`config.mk`:
```
export PLATFORM = asap7
export DESIGN_NAME = exc_commit_flat
export DESIGN_NICKNAME = d
export VERILOG_FILES = /design/src/rtl/exc_commit_pkg.sv /design/src/rtl/exc_commit_if.sv /design/src/rtl/exc_commit_prio.sv /design/src/rtl/exc_commit.sv /design/src/flat_wrapper.sv
export SDC_FILE = /design/constraint.sdc
export NUM_CORES = 1
export LEC_CHECK = 0
export BUFFER_PORTS_ARGS = -buffer_cell BUFx3_ASAP7_75t_R
export CAP_MARGIN = 20
export CORE_MARGIN = 1.2
export CORE_UTILIZATION = 40
export CORNER = WC
export DETAILED_ROUTE_END_ITERATION = 8
export HOLD_SLACK_MARGIN = 5.0
export PLACE_DENSITY = 0.8
export REMOVE_ABC_BUFFERS = 1
export SYNTH_ARGS = -nofsm -noshare
export SYNTH_HDL_FRONTEND = slang
export SYNTH_SLANG_ARGS = --single-unit
```
`constraint.sdc`:
```
# times in ps, capacitances in fF
create_clock -name clk -period 320 [get_ports clk]
set_input_delay 48 -clock clk [delete_from_list [all_inputs] [get_ports clk]]
set_output_delay 48 -clock clk [all_outputs]
set_load 2 [all_outputs]
```
`src/rtl/exc_commit_pkg.sv`:
```
// exc_commit_pkg: ExcCodes, m_exc bit indices and commit FSM states shared by exc_commit and exc_prio
package exc_commit_pkg;
  localparam logic [5:0] EXC_INT  = 6'd0;
  localparam logic [5:0] EXC_ADEL = 6'd4;
  localparam logic [5:0] EXC_ADES = 6'd5;
  localparam logic [5:0] EXC_SYS  = 6'd8;
  localparam logic [5:0] EXC_BP   = 6'd9;
  localparam logic [5:0] EXC_RI   = 6'd10;
  localparam logic [5:0] EXC_OV   = 6'd12;
  typedef enum logic [2:0] {
    EB_ADES_D  = 3'd0,
    EB_ADEL_D  = 3'd1,
    EB_BP      = 3'd2,
    EB_SYS     = 3'd3,
    EB_OV      = 3'd4,
    EB_RI      = 3'd5,
    EB_ADEL_IF = 3'd6
  } exc_bit_e;
  typedef enum logic {IDLE, REDIRECT} state_e;
endpackage

```
`src/rtl/exc_commit_if.sv`:
```
// exc_commit_if: M-stage/CP0/fetch-redirect bundle; slave = exc_commit, master = pipeline side
interface exc_commit_if;
  logic        m_valid;
  logic        m_stall;
  logic [31:0] m_pc;
  logic        m_in_delay_slot;
  logic [6:0]  m_exc;
  logic [31:0] m_badaddr_d;
  logic        m_is_eret;
  logic        interrupt;
  logic [31:0] cp0_epc;
  logic        exception;
  logic [5:0]  m_excCode;
  logic        isBadAddr;
  logic [31:0] invalid_addr;
  logic [31:0] excPC;
  logic        inDelaySlot;
  logic        ERET2pc;
  logic        flush;
  logic        redirect_valid;
  logic [31:0] redirect_pc;
  logic        redirect_ready;
  modport master (
    output m_valid, m_stall, m_pc, m_in_delay_slot, m_exc, m_badaddr_d, m_is_eret,
           interrupt, cp0_epc, redirect_ready,
    input  exception, m_excCode, isBadAddr, invalid_addr, excPC, inDelaySlot, ERET2pc,
           flush, redirect_valid, redirect_pc
  );
  modport slave (
    input  m_valid, m_stall, m_pc, m_in_delay_slot, m_exc, m_badaddr_d, m_is_eret,
           interrupt, cp0_epc, redirect_ready,
    output exception, m_excCode, isBadAddr, invalid_addr, excPC, inDelaySlot, ERET2pc,
           flush, redirect_valid, redirect_pc
  );
endinterface

```
`src/rtl/exc_commit_prio.sv`:
```
// exc_prio: interrupt/m_exc -> any, highest-priority ExcCode, bad-address flags (interrupt, adel_if, ri, ov, sys, bp, adel_d, ades_d)
module exc_prio
  import exc_commit_pkg::*;
(
  input  logic       interrupt,
  input  logic [6:0] m_exc,
  output logic       any,
  output logic [5:0] code,
  output logic       is_badaddr,
  output logic       use_pc_as_bad
);
  always_comb begin
    any = interrupt | (|m_exc);
    code = interrupt              ? EXC_INT  :
           m_exc[EB_ADEL_IF]      ? EXC_ADEL :
           m_exc[EB_RI]           ? EXC_RI   :
           m_exc[EB_OV]           ? EXC_OV   :
           m_exc[EB_SYS]          ? EXC_SYS  :
           m_exc[EB_BP]           ? EXC_BP   :
           m_exc[EB_ADEL_D]       ? EXC_ADEL :
           m_exc[EB_ADES_D]       ? EXC_ADES : EXC_INT;
    is_badaddr = (code == EXC_ADEL) | (code == EXC_ADES);
    use_pc_as_bad = ~interrupt & m_exc[EB_ADEL_IF];
  end
endmodule

```
`src/rtl/exc_commit.sv`:
```
// exc_commit: M-stage commit of exceptions/ERET to CP0 plus held fetch redirect; ports clk, resetn (sync, active-low), bus (exc_commit_if.slave)
module exc_commit
  import exc_commit_pkg::*;
#(
  parameter logic [31:0] EXC_VECTOR = 32'hBFC0_0380
) (
  input logic         clk,
  input logic         resetn,
  exc_commit_if.slave bus
);
  state_e      state, state_nx;
  logic        any, is_bad, use_pc, commit, ev_exc, ev_eret;
  logic [5:0]  code;
  logic [31:0] rpc;
  exc_prio u_prio (
    .interrupt     (bus.interrupt),
    .m_exc         (bus.m_exc),
    .any           (any),
    .code          (code),
    .is_badaddr    (is_bad),
    .use_pc_as_bad (use_pc)
  );
  always_ff @(posedge clk) begin
    state <= !resetn ? IDLE : state_nx;
    rpc <= !resetn ? '0 : ev_exc ? EXC_VECTOR : ev_eret ? bus.cp0_epc : rpc;
  end
  // resetn gates commit so no pulse escapes while reset is held
  always_comb begin
    commit = resetn & (state == IDLE) & bus.m_valid & ~bus.m_stall;
    ev_exc = commit & any;
    ev_eret = commit & bus.m_is_eret & ~any;
    state_nx = (state == IDLE) ? ((ev_exc | ev_eret) ? REDIRECT : IDLE)
                               : (bus.redirect_ready ? IDLE : REDIRECT);
  end
  always_comb begin
    bus.exception = ev_exc;
    bus.m_excCode = ev_exc ? code : 6'd0;
    bus.isBadAddr = ev_exc & is_bad;
    bus.invalid_addr = (ev_exc & is_bad) ? (use_pc ? bus.m_pc : bus.m_badaddr_d) : 32'd0;
    bus.excPC = ev_exc ? bus.m_pc : 32'd0;
    bus.inDelaySlot = ev_exc & bus.m_in_delay_slot;
    bus.ERET2pc = ev_eret;
    bus.flush = ev_exc | ev_eret | (state == REDIRECT);
    bus.redirect_valid = state == REDIRECT;
    bus.redirect_pc = rpc;
  end
  a_excl: assert property (@(posedge clk) disable iff (!resetn) !(bus.exception && bus.ERET2pc));
  a_idle: assert property (@(posedge clk) disable iff (!resetn) (state != IDLE) |-> !(bus.exception || bus.ERET2pc));
endmodule
```
`src/flat_wrapper.sv`:
```
// flat-port wrapper written by rule: the top's interface ports become plain ports
module exc_commit_flat import exc_commit_pkg::*;
#(
  parameter logic [31:0] EXC_VECTOR = 32'hBFC0_0380
)
  (clk, resetn, bus_m_valid, bus_m_stall, bus_m_pc, bus_m_in_delay_slot, bus_m_exc, bus_m_badaddr_d, bus_m_is_eret, bus_interrupt, bus_cp0_epc, bus_redirect_ready, bus_exception, bus_m_excCode, bus_isBadAddr, bus_invalid_addr, bus_excPC, bus_inDelaySlot, bus_ERET2pc, bus_flush, bus_redirect_valid, bus_redirect_pc);
  exc_commit_if bus_i ();
  input logic clk;
  input logic resetn;
  input wire logic [$bits(bus_i.m_valid)-1:0] bus_m_valid;
  input wire logic [$bits(bus_i.m_stall)-1:0] bus_m_stall;
  input wire logic [$bits(bus_i.m_pc)-1:0] bus_m_pc;
  input wire logic [$bits(bus_i.m_in_delay_slot)-1:0] bus_m_in_delay_slot;
  input wire logic [$bits(bus_i.m_exc)-1:0] bus_m_exc;
  input wire logic [$bits(bus_i.m_badaddr_d)-1:0] bus_m_badaddr_d;
  input wire logic [$bits(bus_i.m_is_eret)-1:0] bus_m_is_eret;
  input wire logic [$bits(bus_i.interrupt)-1:0] bus_interrupt;
  input wire logic [$bits(bus_i.cp0_epc)-1:0] bus_cp0_epc;
  input wire logic [$bits(bus_i.redirect_ready)-1:0] bus_redirect_ready;
  output wire logic [$bits(bus_i.exception)-1:0] bus_exception;
  output wire logic [$bits(bus_i.m_excCode)-1:0] bus_m_excCode;
  output wire logic [$bits(bus_i.isBadAddr)-1:0] bus_isBadAddr;
  output wire logic [$bits(bus_i.invalid_addr)-1:0] bus_invalid_addr;
  output wire logic [$bits(bus_i.excPC)-1:0] bus_excPC;
  output wire logic [$bits(bus_i.inDelaySlot)-1:0] bus_inDelaySlot;
  output wire logic [$bits(bus_i.ERET2pc)-1:0] bus_ERET2pc;
  output wire logic [$bits(bus_i.flush)-1:0] bus_flush;
  output wire logic [$bits(bus_i.redirect_valid)-1:0] bus_redirect_valid;
  output wire logic [$bits(bus_i.redirect_pc)-1:0] bus_redirect_pc;
  assign bus_i.m_valid = bus_m_valid;
  assign bus_i.m_stall = bus_m_stall;
  assign bus_i.m_pc = bus_m_pc;
  assign bus_i.m_in_delay_slot = bus_m_in_delay_slot;
  assign bus_i.m_exc = bus_m_exc;
  assign bus_i.m_badaddr_d = bus_m_badaddr_d;
  assign bus_i.m_is_eret = bus_m_is_eret;
  assign bus_i.interrupt = bus_interrupt;
  assign bus_i.cp0_epc = bus_cp0_epc;
  assign bus_i.redirect_ready = bus_redirect_ready;
  assign bus_exception = bus_i.exception;
  assign bus_m_excCode = bus_i.m_excCode;
  assign bus_isBadAddr = bus_i.isBadAddr;
  assign bus_invalid_addr = bus_i.invalid_addr;
  assign bus_excPC = bus_i.excPC;
  assign bus_inDelaySlot = bus_i.inDelaySlot;
  assign bus_ERET2pc = bus_i.ERET2pc;
  assign bus_flush = bus_i.flush;
  assign bus_redirect_valid = bus_i.redirect_valid;
  assign bus_redirect_pc = bus_i.redirect_pc;
  exc_commit #(.EXC_VECTOR(EXC_VECTOR)) u_core (.clk(clk), .resetn(resetn), .bus(bus_i));
endmodule
```
==> flow_summary.ini, run 1 <==
[outcome]
status = finished, violations left
violations = setup timing

[routing]
route.detailed.drc = 0
wl_per_cell_um = 2.07
initialDrtViolationCount = 54
via_per_inst = 6.27
drtPass1Iterations = 5
vias = 4095
wl_m3_um = 531
highest_layer = M5
postRouteWirelength_um = 1350
ant_nets = 0
wl_m2_um = 427
dr_wl_m4_um = 317

[global_route]
grt_util_all_layers_pct = 10.3
grt_pass1_vias = 4093
grt_max_degree = 34
grt_overflow = 0
grt_pass1_wl_um = 2030

[clocking]
numCtsBuffers = 5
clkSinkCount = 33
cts_max_path_buffers = 2
cts_tree = done
cts-htree-levels = 2
root_buffer = BUFx2
clock_latency_ps = 76
hold_buffers = 0
clk_pin_slew_ps = 50

[timing]
tightest_slew_ps = 89.7
finalMaxSlewViolations = 0
hold-worst-slack_ps = 12.0
setup_viol = 106
fin_crit_ps = 467
fin_tns_setup_ps = -12867
slew_headroom_pct = 72.0
setup_slack_ps = -147
fmax_ghz = 2.14
fin_crit_sh_pct = 146
hold_viol = 0
rsz0062_at_grt = yes
clock_skew_ps = 8.04

[final_layout]
n_antenna_cell = 0
final_area_um2 = 65.5
drive_gt1_share_pct = 69.5
fill_cells = 466
areaGrowthSynthToFinish_pct = 62.5
fin_nets = 691

[critical_path]
cp-end-kind = output port
timing_worst_setup_path_type = flop to output port
crit_buf_inv = 3
arrival_ps = 419
path_cells = BUFx3 > AND4x1 > OA211x2 > BUFx12f > AND2x2 > BUFx3
ff2ff_setup_slack_ps = -116
cp_slowest_stage_delay_ps = 101
slowest_stage = DFFHQNx1
cp-startpoint = u_core.bus.redirect_valid
path_common_cell = BUFx3
path_max_fanout = 33
critPathLaunchType = flop
timing.rr.start = u_core.bus.redirect_valid
critPathTopFamily = buffers and inverters
crit_required_ps = 272

[die]
core_um2 = 97.1
die_area_um2 = 155
die_x_um = 12.4
die_h_um = 12.4
initial_core_util_pct = 41.5
core.rowCount = 36
num_io_pins = 219

[synthesis]
async_flop_share_pct = 0
yosys-top-cells-area = DFFHQNx1 24%, AND2x2 17%, AO21x1 12%
synth.yosys.seq_area_share_pct = 23.9
syn_avg_cell_area_um2 = 0.113
synth.most_common_cell = AND2x2
ys.flop_type = DFFHQNx1
synthesis.area_um2 = 40.3
synth_warnings = 1
synthCells = 358
post-synth-top-area-cell = DFFHQNx1
ys_ff_latch = 33
ys_types = 23
yosysTopAreaCellShare_pct = 23.9
synth_common_cells = 77 x AND2x2, 53 x AO21x1, 41 x INVx1, 34 x AND3x1, 33 x DFFHQNx1

[power_and_ir_drop]
power_frac_clock_pct = 21.3
swShare_pct = 28.0
power_frac_comb_pct = 37.4
pwr-share-seq_pct = 41.3
power_leakage_nw = 1320
p_total_w = 0.000245
internal-power_w = 0.000175
power_switching_w = 0.0000688
powerDensity_nw_per_um2 = 3750
vdd_drop_max_mv = 2.23

[hold_path]
hp-class = input port to flop
hp-start = bus_redirect_ready

[placed_design]
gp_congestion = 0.594
portBuffers = 216
dp_hpwl_um = 1090
dpl_cell_area_um2 = 58.8

[flow_run]
maxCapViolations = 0
==> worst min-delay path, delay by kind of cell <==
kind / cells / cell delay [ps]
AOI/OAI and AO/OA: 1 / 35
buffers and inverters: 1 / 19
and+or+nand+nor: 1 / 13
==> path summary, 6_finish.rpt <==
kind	end	depth (start not counted)
worst max register to register	u_core.bus.redirect_pc[18]	10
worst min register to register	u_core.bus.redirect_pc[23]	2
worst min-delay path	u_core.bus.redirect_valid	3
worst max-delay path	bus_invalid_addr[27]	6
==> sequential cells by signal (all words and copies together), names as in the netlist <==
signal                     count
u_core.bus.redirect_pc        32
u_core.bus.redirect_valid      1
==> power by group through the flow <==
stage               Combinational, W  Sequential, W  Clock (W)
global placement           0.0000813       0.000105          0
finish                     0.0000919       0.000101  0.0000524
floorplan                  0.0000345       0.000105          0
CTS                        0.0000873       0.000101  0.0000528
detailed placement         0.0000818       0.000105          0
global route               0.0000957       0.000101  0.0000553
==> through the flow <==
stage / util, % / std cells / setup WS [ps]
finish: 67.4 / 653 / -147
global route: 67.4 / 653 / -160
CTS: 64.7 / 650 / -142
detailed placement: 60.6 / 629 / -59.1
global placement: 60.6 / 629 / -54.1
floorplan: - / 306 / -221
==> timing repair <==
| item | CTS | global route |
|---|---|---|
| pin swaps | 3 | 9 |
| setup buffers | 9 | 6 |
| cloned | 4 | 1 |
| gates resized for setup | 60 | 47 |
| endpoints found under the setup margin | 106 | 107 |
==> cell type report <==
class	count	area, um^2	area share [%]
inverter	42	1.87	2.85
multi-input combinational	229	24.1	36.9
tap	72	2.10	3.21
tie	2	0.0875	0.134
sequential	33	9.62	14.7
clock inverter	1	0.0729	0.111
timing repair buffer	267	27.0	41.3
clock buffer	7	0.554	0.846
==> routing by layer <==
metal / GRT usage (%) / up-vias
M6: 0 / 0
M1: - / 1595
M5: 4.00 / 0
M4: 10.5 / 82
M3: 17.4 / 395
M7: 0 / -
M2: 19.4 / 2023
==> placed cells by master (no fill, tap or decap), drive strengths merged, types with 13 or more instances in the layout <==
cell / n
AND2: 77
AND3: 34
AO21: 53
BUF: 274
DFFHQN: 33
INV: 43
NOR2: 17
OA211: 23
OA31: 13
==> cell families (layout without fill, tap and decap cells) <==
family,after synthesis,count (layout),share of synthesized area [%]
and+or+nand+nor,137,137,30.9
AOI/OAI and AO/OA,92,92,26.0
other,1,2,0.109
buffers and inverters,95,317,19.1
DFF,33,33,23.9
(Power assumes the default switching activity.)
==> run 2, diff against run 1 <==
SKIP_CTS_REPAIR_TIMING = 1   (was unset)
==> run 2 against run 1 <==
The run still ends with setup timing unresolved. Clock power barely moved. Critical path depth is the same. Non-clock buffer count grew 5. Total power rose by 1.6%.
==> flow_summary.ini, run 2 (synthesis gave the netlist of run 1 again) <==
[timing]
setup_viol = 107
tightest_slew_ps = 88.7
hold_viol = 0
finalMaxSlewViolations = 0
fin_crit_sh_pct = 146
hold-worst-slack_ps = 11.1
setup_slack_ps = -148
clock_skew_ps = 7.29
fin_crit_ps = 468
fmax_ghz = 2.13
rsz0062_at_grt = yes
slew_headroom_pct = 72.3

[clocking]
cts-htree-levels = 2
clk_pin_slew_ps = 49
cts_max_path_buffers = 2
clkSinkCount = 33
cts_tree = done
root_buffer = BUFx2
clock_latency_ps = 76
numCtsBuffers = 5

[global_route]
grt_pass1_wl_um = 1960
grt_util_all_layers_pct = 9.84
grt_max_degree = 34
grt_pass1_vias = 3993
grt_overflow = 0

[final_layout]
drive_gt1_share_pct = 69.5
fin_nets = 697
final_common_cell = BUFx3
n_antenna_cell = 0
largest_reg_flops = 32
most-common-layout-cells = 194 x BUFx3, 60 x AND2x2, 53 x AO21x1
areaGrowthSynthToFinish_pct = 67.1

[routing]
via_per_inst = 6.21
initialDrtViolationCount = 69
route.detailed.drc = 0
drtPass1Iterations = 3
wl_per_cell_um = 2.19
ant_nets = 0
vias = 4091
postRouteWirelength_um = 1440

[power_and_ir_drop]
power_frac_clock_pct = 21.0
pwr-share-seq_pct = 40.6
vdd_drop_max_mv = 2.46
power_frac_comb_pct = 38.4
power_switching_w = 0.0000703
power_leakage_nw = 1410
p_total_w = 0.000249
internal-power_w = 0.000178
swShare_pct = 28.2
powerDensity_nw_per_um2 = 3700

[critical_path]
path_max_fanout = 33
crit_required_ps = 272
slowest_stage = DFFHQNx1
path_cells = BUFx3 > AND4x1 > OA211x2 > BUFx12f > AND2x2 > BUFx3
path_common_cell = BUFx3
critPathLaunchType = flop
crit_buf_inv = 3
critPathTopFamily = buffers and inverters
ff2ff_setup_slack_ps = -94
timing_worst_setup_path_type = flop to output port
cp-end-kind = output port
cp_slowest_stage_delay_ps = 101
arrival_ps = 420

[die]
core_um2 = 97.1
die_area_um2 = 155
num_io_pins = 219
die_h_um = 12.4
die_x_um = 12.4
core.rowCount = 36
initial_core_util_pct = 41.5

[outcome]
violations = setup timing
status = finished, violations left

[placed_design]
gp_congestion = 0.594
portBuffers = 216
dp_hpwl_um = 1090

[hold_path]
hp-class = input port to flop

[flow_run]
maxCapViolations = 0
run 2: cell type report:
cell class                      count  area, um^2
Fill cell                         425        29.8
Timing Repair Buffer              272        28.5
Multi-Input combinational cell    230        24.5
Sequential cell                    33        9.62
Tap cell                           72        2.10
Inverter                           42        1.87
Clock buffer                        7       0.554
Tie cell                            2      0.0875
Clock inverter                      1      0.0729
run 2: path summary, 6_finish.rpt:
path                            depth (start not counted)                       from                          to
worst min register to register                          2  u_core.bus.redirect_pc[7]   u_core.bus.redirect_pc[7]
worst max-delay path                                    6  u_core.bus.redirect_valid        bus_invalid_addr[27]
worst min-delay path                                    3         bus_redirect_ready   u_core.bus.redirect_valid
worst max register to register                          9  u_core.bus.redirect_valid  u_core.bus.redirect_pc[18]
run 2: power by group through the flow:
stage,registers (W),logic (W),clock network (W)
finish,0.000101,0.0000957,0.0000524
floorplan,0.000105,0.0000345,0
detailed placement,0.000105,0.0000818,0
CTS,0.000101,0.0000820,0.0000528
global route,0.000101,0.0000994,0.0000552
global placement,0.000105,0.0000813,0
run 2: stage by stage:
stage                     cell area, um^2  std cells  utilization [%]  TNS [ps]  setup WS, ps
after floorplan                      34.5        306                -    -16142          -221
after global routing                 67.3        659             69.3    -13721          -164
final                                67.3        659             69.3    -12362          -148
after CTS                            59.5        637             61.2    -11683          -150
after detailed placement             58.8        629             60.6     -5252         -59.1
after global placement               58.8        629             60.6     -4906         -54.1
run 2: worst register-to-register path: cells and delay by family, from the launching register on:
| family | cells | stage delay, ps |
|---|---|---|
| buffers and inverters | 6 | 188 |
| flip-flops | 1 | 99 |
| AND/OR/NAND/NOR | 2 | 75 |
| AO/OA/AOI/OAI | 1 | 48 |
run 2: routing by layer:
metal	GRT usage [%]	vias up	routed length, um
M1	-	1608	-
M2	18.5	1985	435
M3	16.5	408	584
M4	10.4	88	343
M5	3.84	2	77
M6	0	0	0
M7	0	-	0
==> run 3, diff against run 2 <==
CORE_MARGIN = 1   (was 1.2)
CORE_UTILIZATION = 39   (was 40)
SYNTH_HIERARCHICAL = 1   (was unset)
SYNTH_MINIMUM_KEEP_SIZE = 0   (was unset)
clock period = 400 ps   (was 320 ps; I/O delays follow)
==> run 3 against run 2 <==
The run still ends with setup timing unresolved. Worst hold slack improved by 9.6 ps. Wire length decreased by 20%. Die area decreased by 10%. Largest power group unchanged. Critical path depth up 2. Core utilization shrank 6.6 points.
==> flow_summary.ini, run 3 <==
[timing]
setup_viol = 89
finalMaxSlewViolations = 0
fmax_ghz = 2.16
tightest_slew_ps = 87.0
setup_slack_ps = -62.9
hold-worst-slack_ps = 20.7
fin_crit_ps = 463
hold_viol = 0
fin_crit_sh_pct = 116
slew_headroom_pct = 72.8
clock_skew_ps = 4.24
rsz0062_at_grt = yes

[die]
core.rowCount = 35
die_area_um2 = 139
core_um2 = 91.9
num_io_pins = 219
die_h_um = 11.8
die_x_um = 11.8
initial_core_util_pct = 40.5

[routing]
wl_m3_um = 459
postRouteWirelength_um = 1150
wl_m2_um = 394
dr_wl_m4_um = 226
via_per_inst = 5.88
ant_nets = 0
drtPass1Iterations = 4
wl_per_cell_um = 1.83
initialDrtViolationCount = 60
vias = 3685
route.detailed.drc = 0

[final_layout]
fin_util_pct = 62.7
n_antenna_cell = 0
fin_nets = 667
final_common_cell = BUFx3
drive_gt1_share_pct = 68.8
most-common-layout-cells = 215 x BUFx3, 76 x AND2x2, 39 x INVx1
largest_reg_flops = 32
areaGrowthSynthToFinish_pct = 54.7
fill_cells = 534

[synthesis]
ys_ff_latch = 33
synth.yosys.seq_area_share_pct = 25.9
synth.most_common_cell = AND2x2
ys.flop_type = DFFHQNx1
syn_avg_cell_area_um2 = 0.107
ys_types = 24
synthCells = 349
synth_common_cells = 76 x AND2x2, 39 x INVx1, 33 x DFFHQNx1, 32 x AND3x1, 32 x AO21x1
synthesis.area_um2 = 37.2
post-synth-top-area-cell = DFFHQNx1
async_flop_share_pct = 0
synth_warnings = 34
yosys-top-cells-area = DFFHQNx1 26%, AND2x2 18%, AND3x1 7.5%
yosysTopAreaCellShare_pct = 25.9

[clocking]
cts_max_path_buffers = 2
clkSinkCount = 33
root_buffer = BUFx2
clock_latency_ps = 73
clk_pin_slew_ps = 43
numCtsBuffers = 5
cts_tree = done
cts-htree-levels = 2

[placed_design]
gp_congestion = 0.560
portBuffers = 216
dp_hpwl_um = 955

[hold_path]
hp-class = input port to flop

[power_and_ir_drop]
powerDensity_nw_per_um2 = 3170
vdd_drop_max_mv = 1.45
p_total_w = 0.000183
power_leakage_nw = 1060

[critical_path]
path_common_cell = OR5x1
arrival_ps = 403
path_max_fanout = 5
slowest_stage = OR5x1
path_cells = BUFx12f > OR5x1 > OR4x2 > OR5x1 > BUFx6f > INVx5 > OR3x1 > BUFx3
timing_worst_setup_path_type = input port to output port
cp_slowest_stage_delay_ps = 78
crit_required_ps = 340
cp-end-kind = output port
critPathLaunchType = input port

[global_route]
grt_max_degree = 41
grt_pass1_vias = 3576
grt_overflow = 0
grt_pass1_wl_um = 1720
grt_util_all_layers_pct = 9.49

[flow_run]
maxCapViolations = 0

[outcome]
violations = setup timing
status = finished, violations left
==> run 3: cell types whose count changed after synthesis, sizes merged, moves of 3 or more <==
cell	change
NOR2	-10
AO21	-21
AND5	-3
NAND2	+18
OA31	-13
BUF	-4
OA21	+23
OA211	-3
==> run 3: final cells by class <==
cell class / instances / area (um^2) / area share (%)
timing repair buffer: 248 / 22.4 / 38.8
multi-input combinational: 225 / 21.0 / 36.5
tap: 70 / 2.04 / 3.54
clock buffer: 8 / 0.583 / 1.01
inverter: 41 / 1.87 / 3.24
tie: 2 / 0.0875 / 0.152
sequential: 33 / 9.62 / 16.7
==> run 3: metal layers <==
metal  vias up  part of all wire (%)  global-route usage, %
M1        1517                     -                      -
M2        1792                    34                   19.2
M3         299                    40                   17.3
M4          77                    20                   7.31
M5           0                   6.0                   3.06
M6           0                     0                      0
M7           -                     0                      0
==> run 3: where the power goes <==
part	internal (W)	switching (W)	leakage, nW
combinational	0.0000387	0.0000234	965
sequential	0.0000784	0.000000464	84.6
clock	0.0000156	0.0000249	7.54
==> run 3: final timing paths <==
check | startpoint | end | slack [ps] | depth (start not counted)
min reg2reg | u_core/bus.redirect_pc[26] | u_core/bus.redirect_pc[26] | 101 | 2
min | bus_redirect_ready | u_core/bus.redirect_valid | 21 | 3
max reg2reg | u_core/bus.redirect_valid | u_core/bus.redirect_pc[15] | -16 | 8
max | bus_m_exc[3] | bus_flush | -63 | 8
==> run 3: worst max-delay path, delay by kind of cell <==
kind / cells / cell delay (ps)
buffers and inverters: 4 / 95
and+or+nand+nor: 4 / 245
==> run 3: cell families after synthesis <==
group	share of synthesized area, %
AO/OA/AOI/OAI	21.8
buffers and inverters	17.6
flip-flops	25.9
other	0.118
AND/OR/NAND/NOR	34.7
==> run 3: per-stage QoR <==
| step | setup WS (ps) | std cells | setup TNS, ps | instance area [um^2] |
|---|---|---|---|---|
| finish | -62.9 | 627 | -3920 | 57.6 |
| floorplan | -237 | 301 | -21365 | 32.6 |
| CTS | -79.5 | 622 | -4675 | 56.8 |
| global placement | -79.5 | 614 | -7030 | 56.2 |
| global route | -71.4 | 627 | -4762 | 57.6 |
| detailed placement | -79.9 | 614 | -7030 | 56.2 |
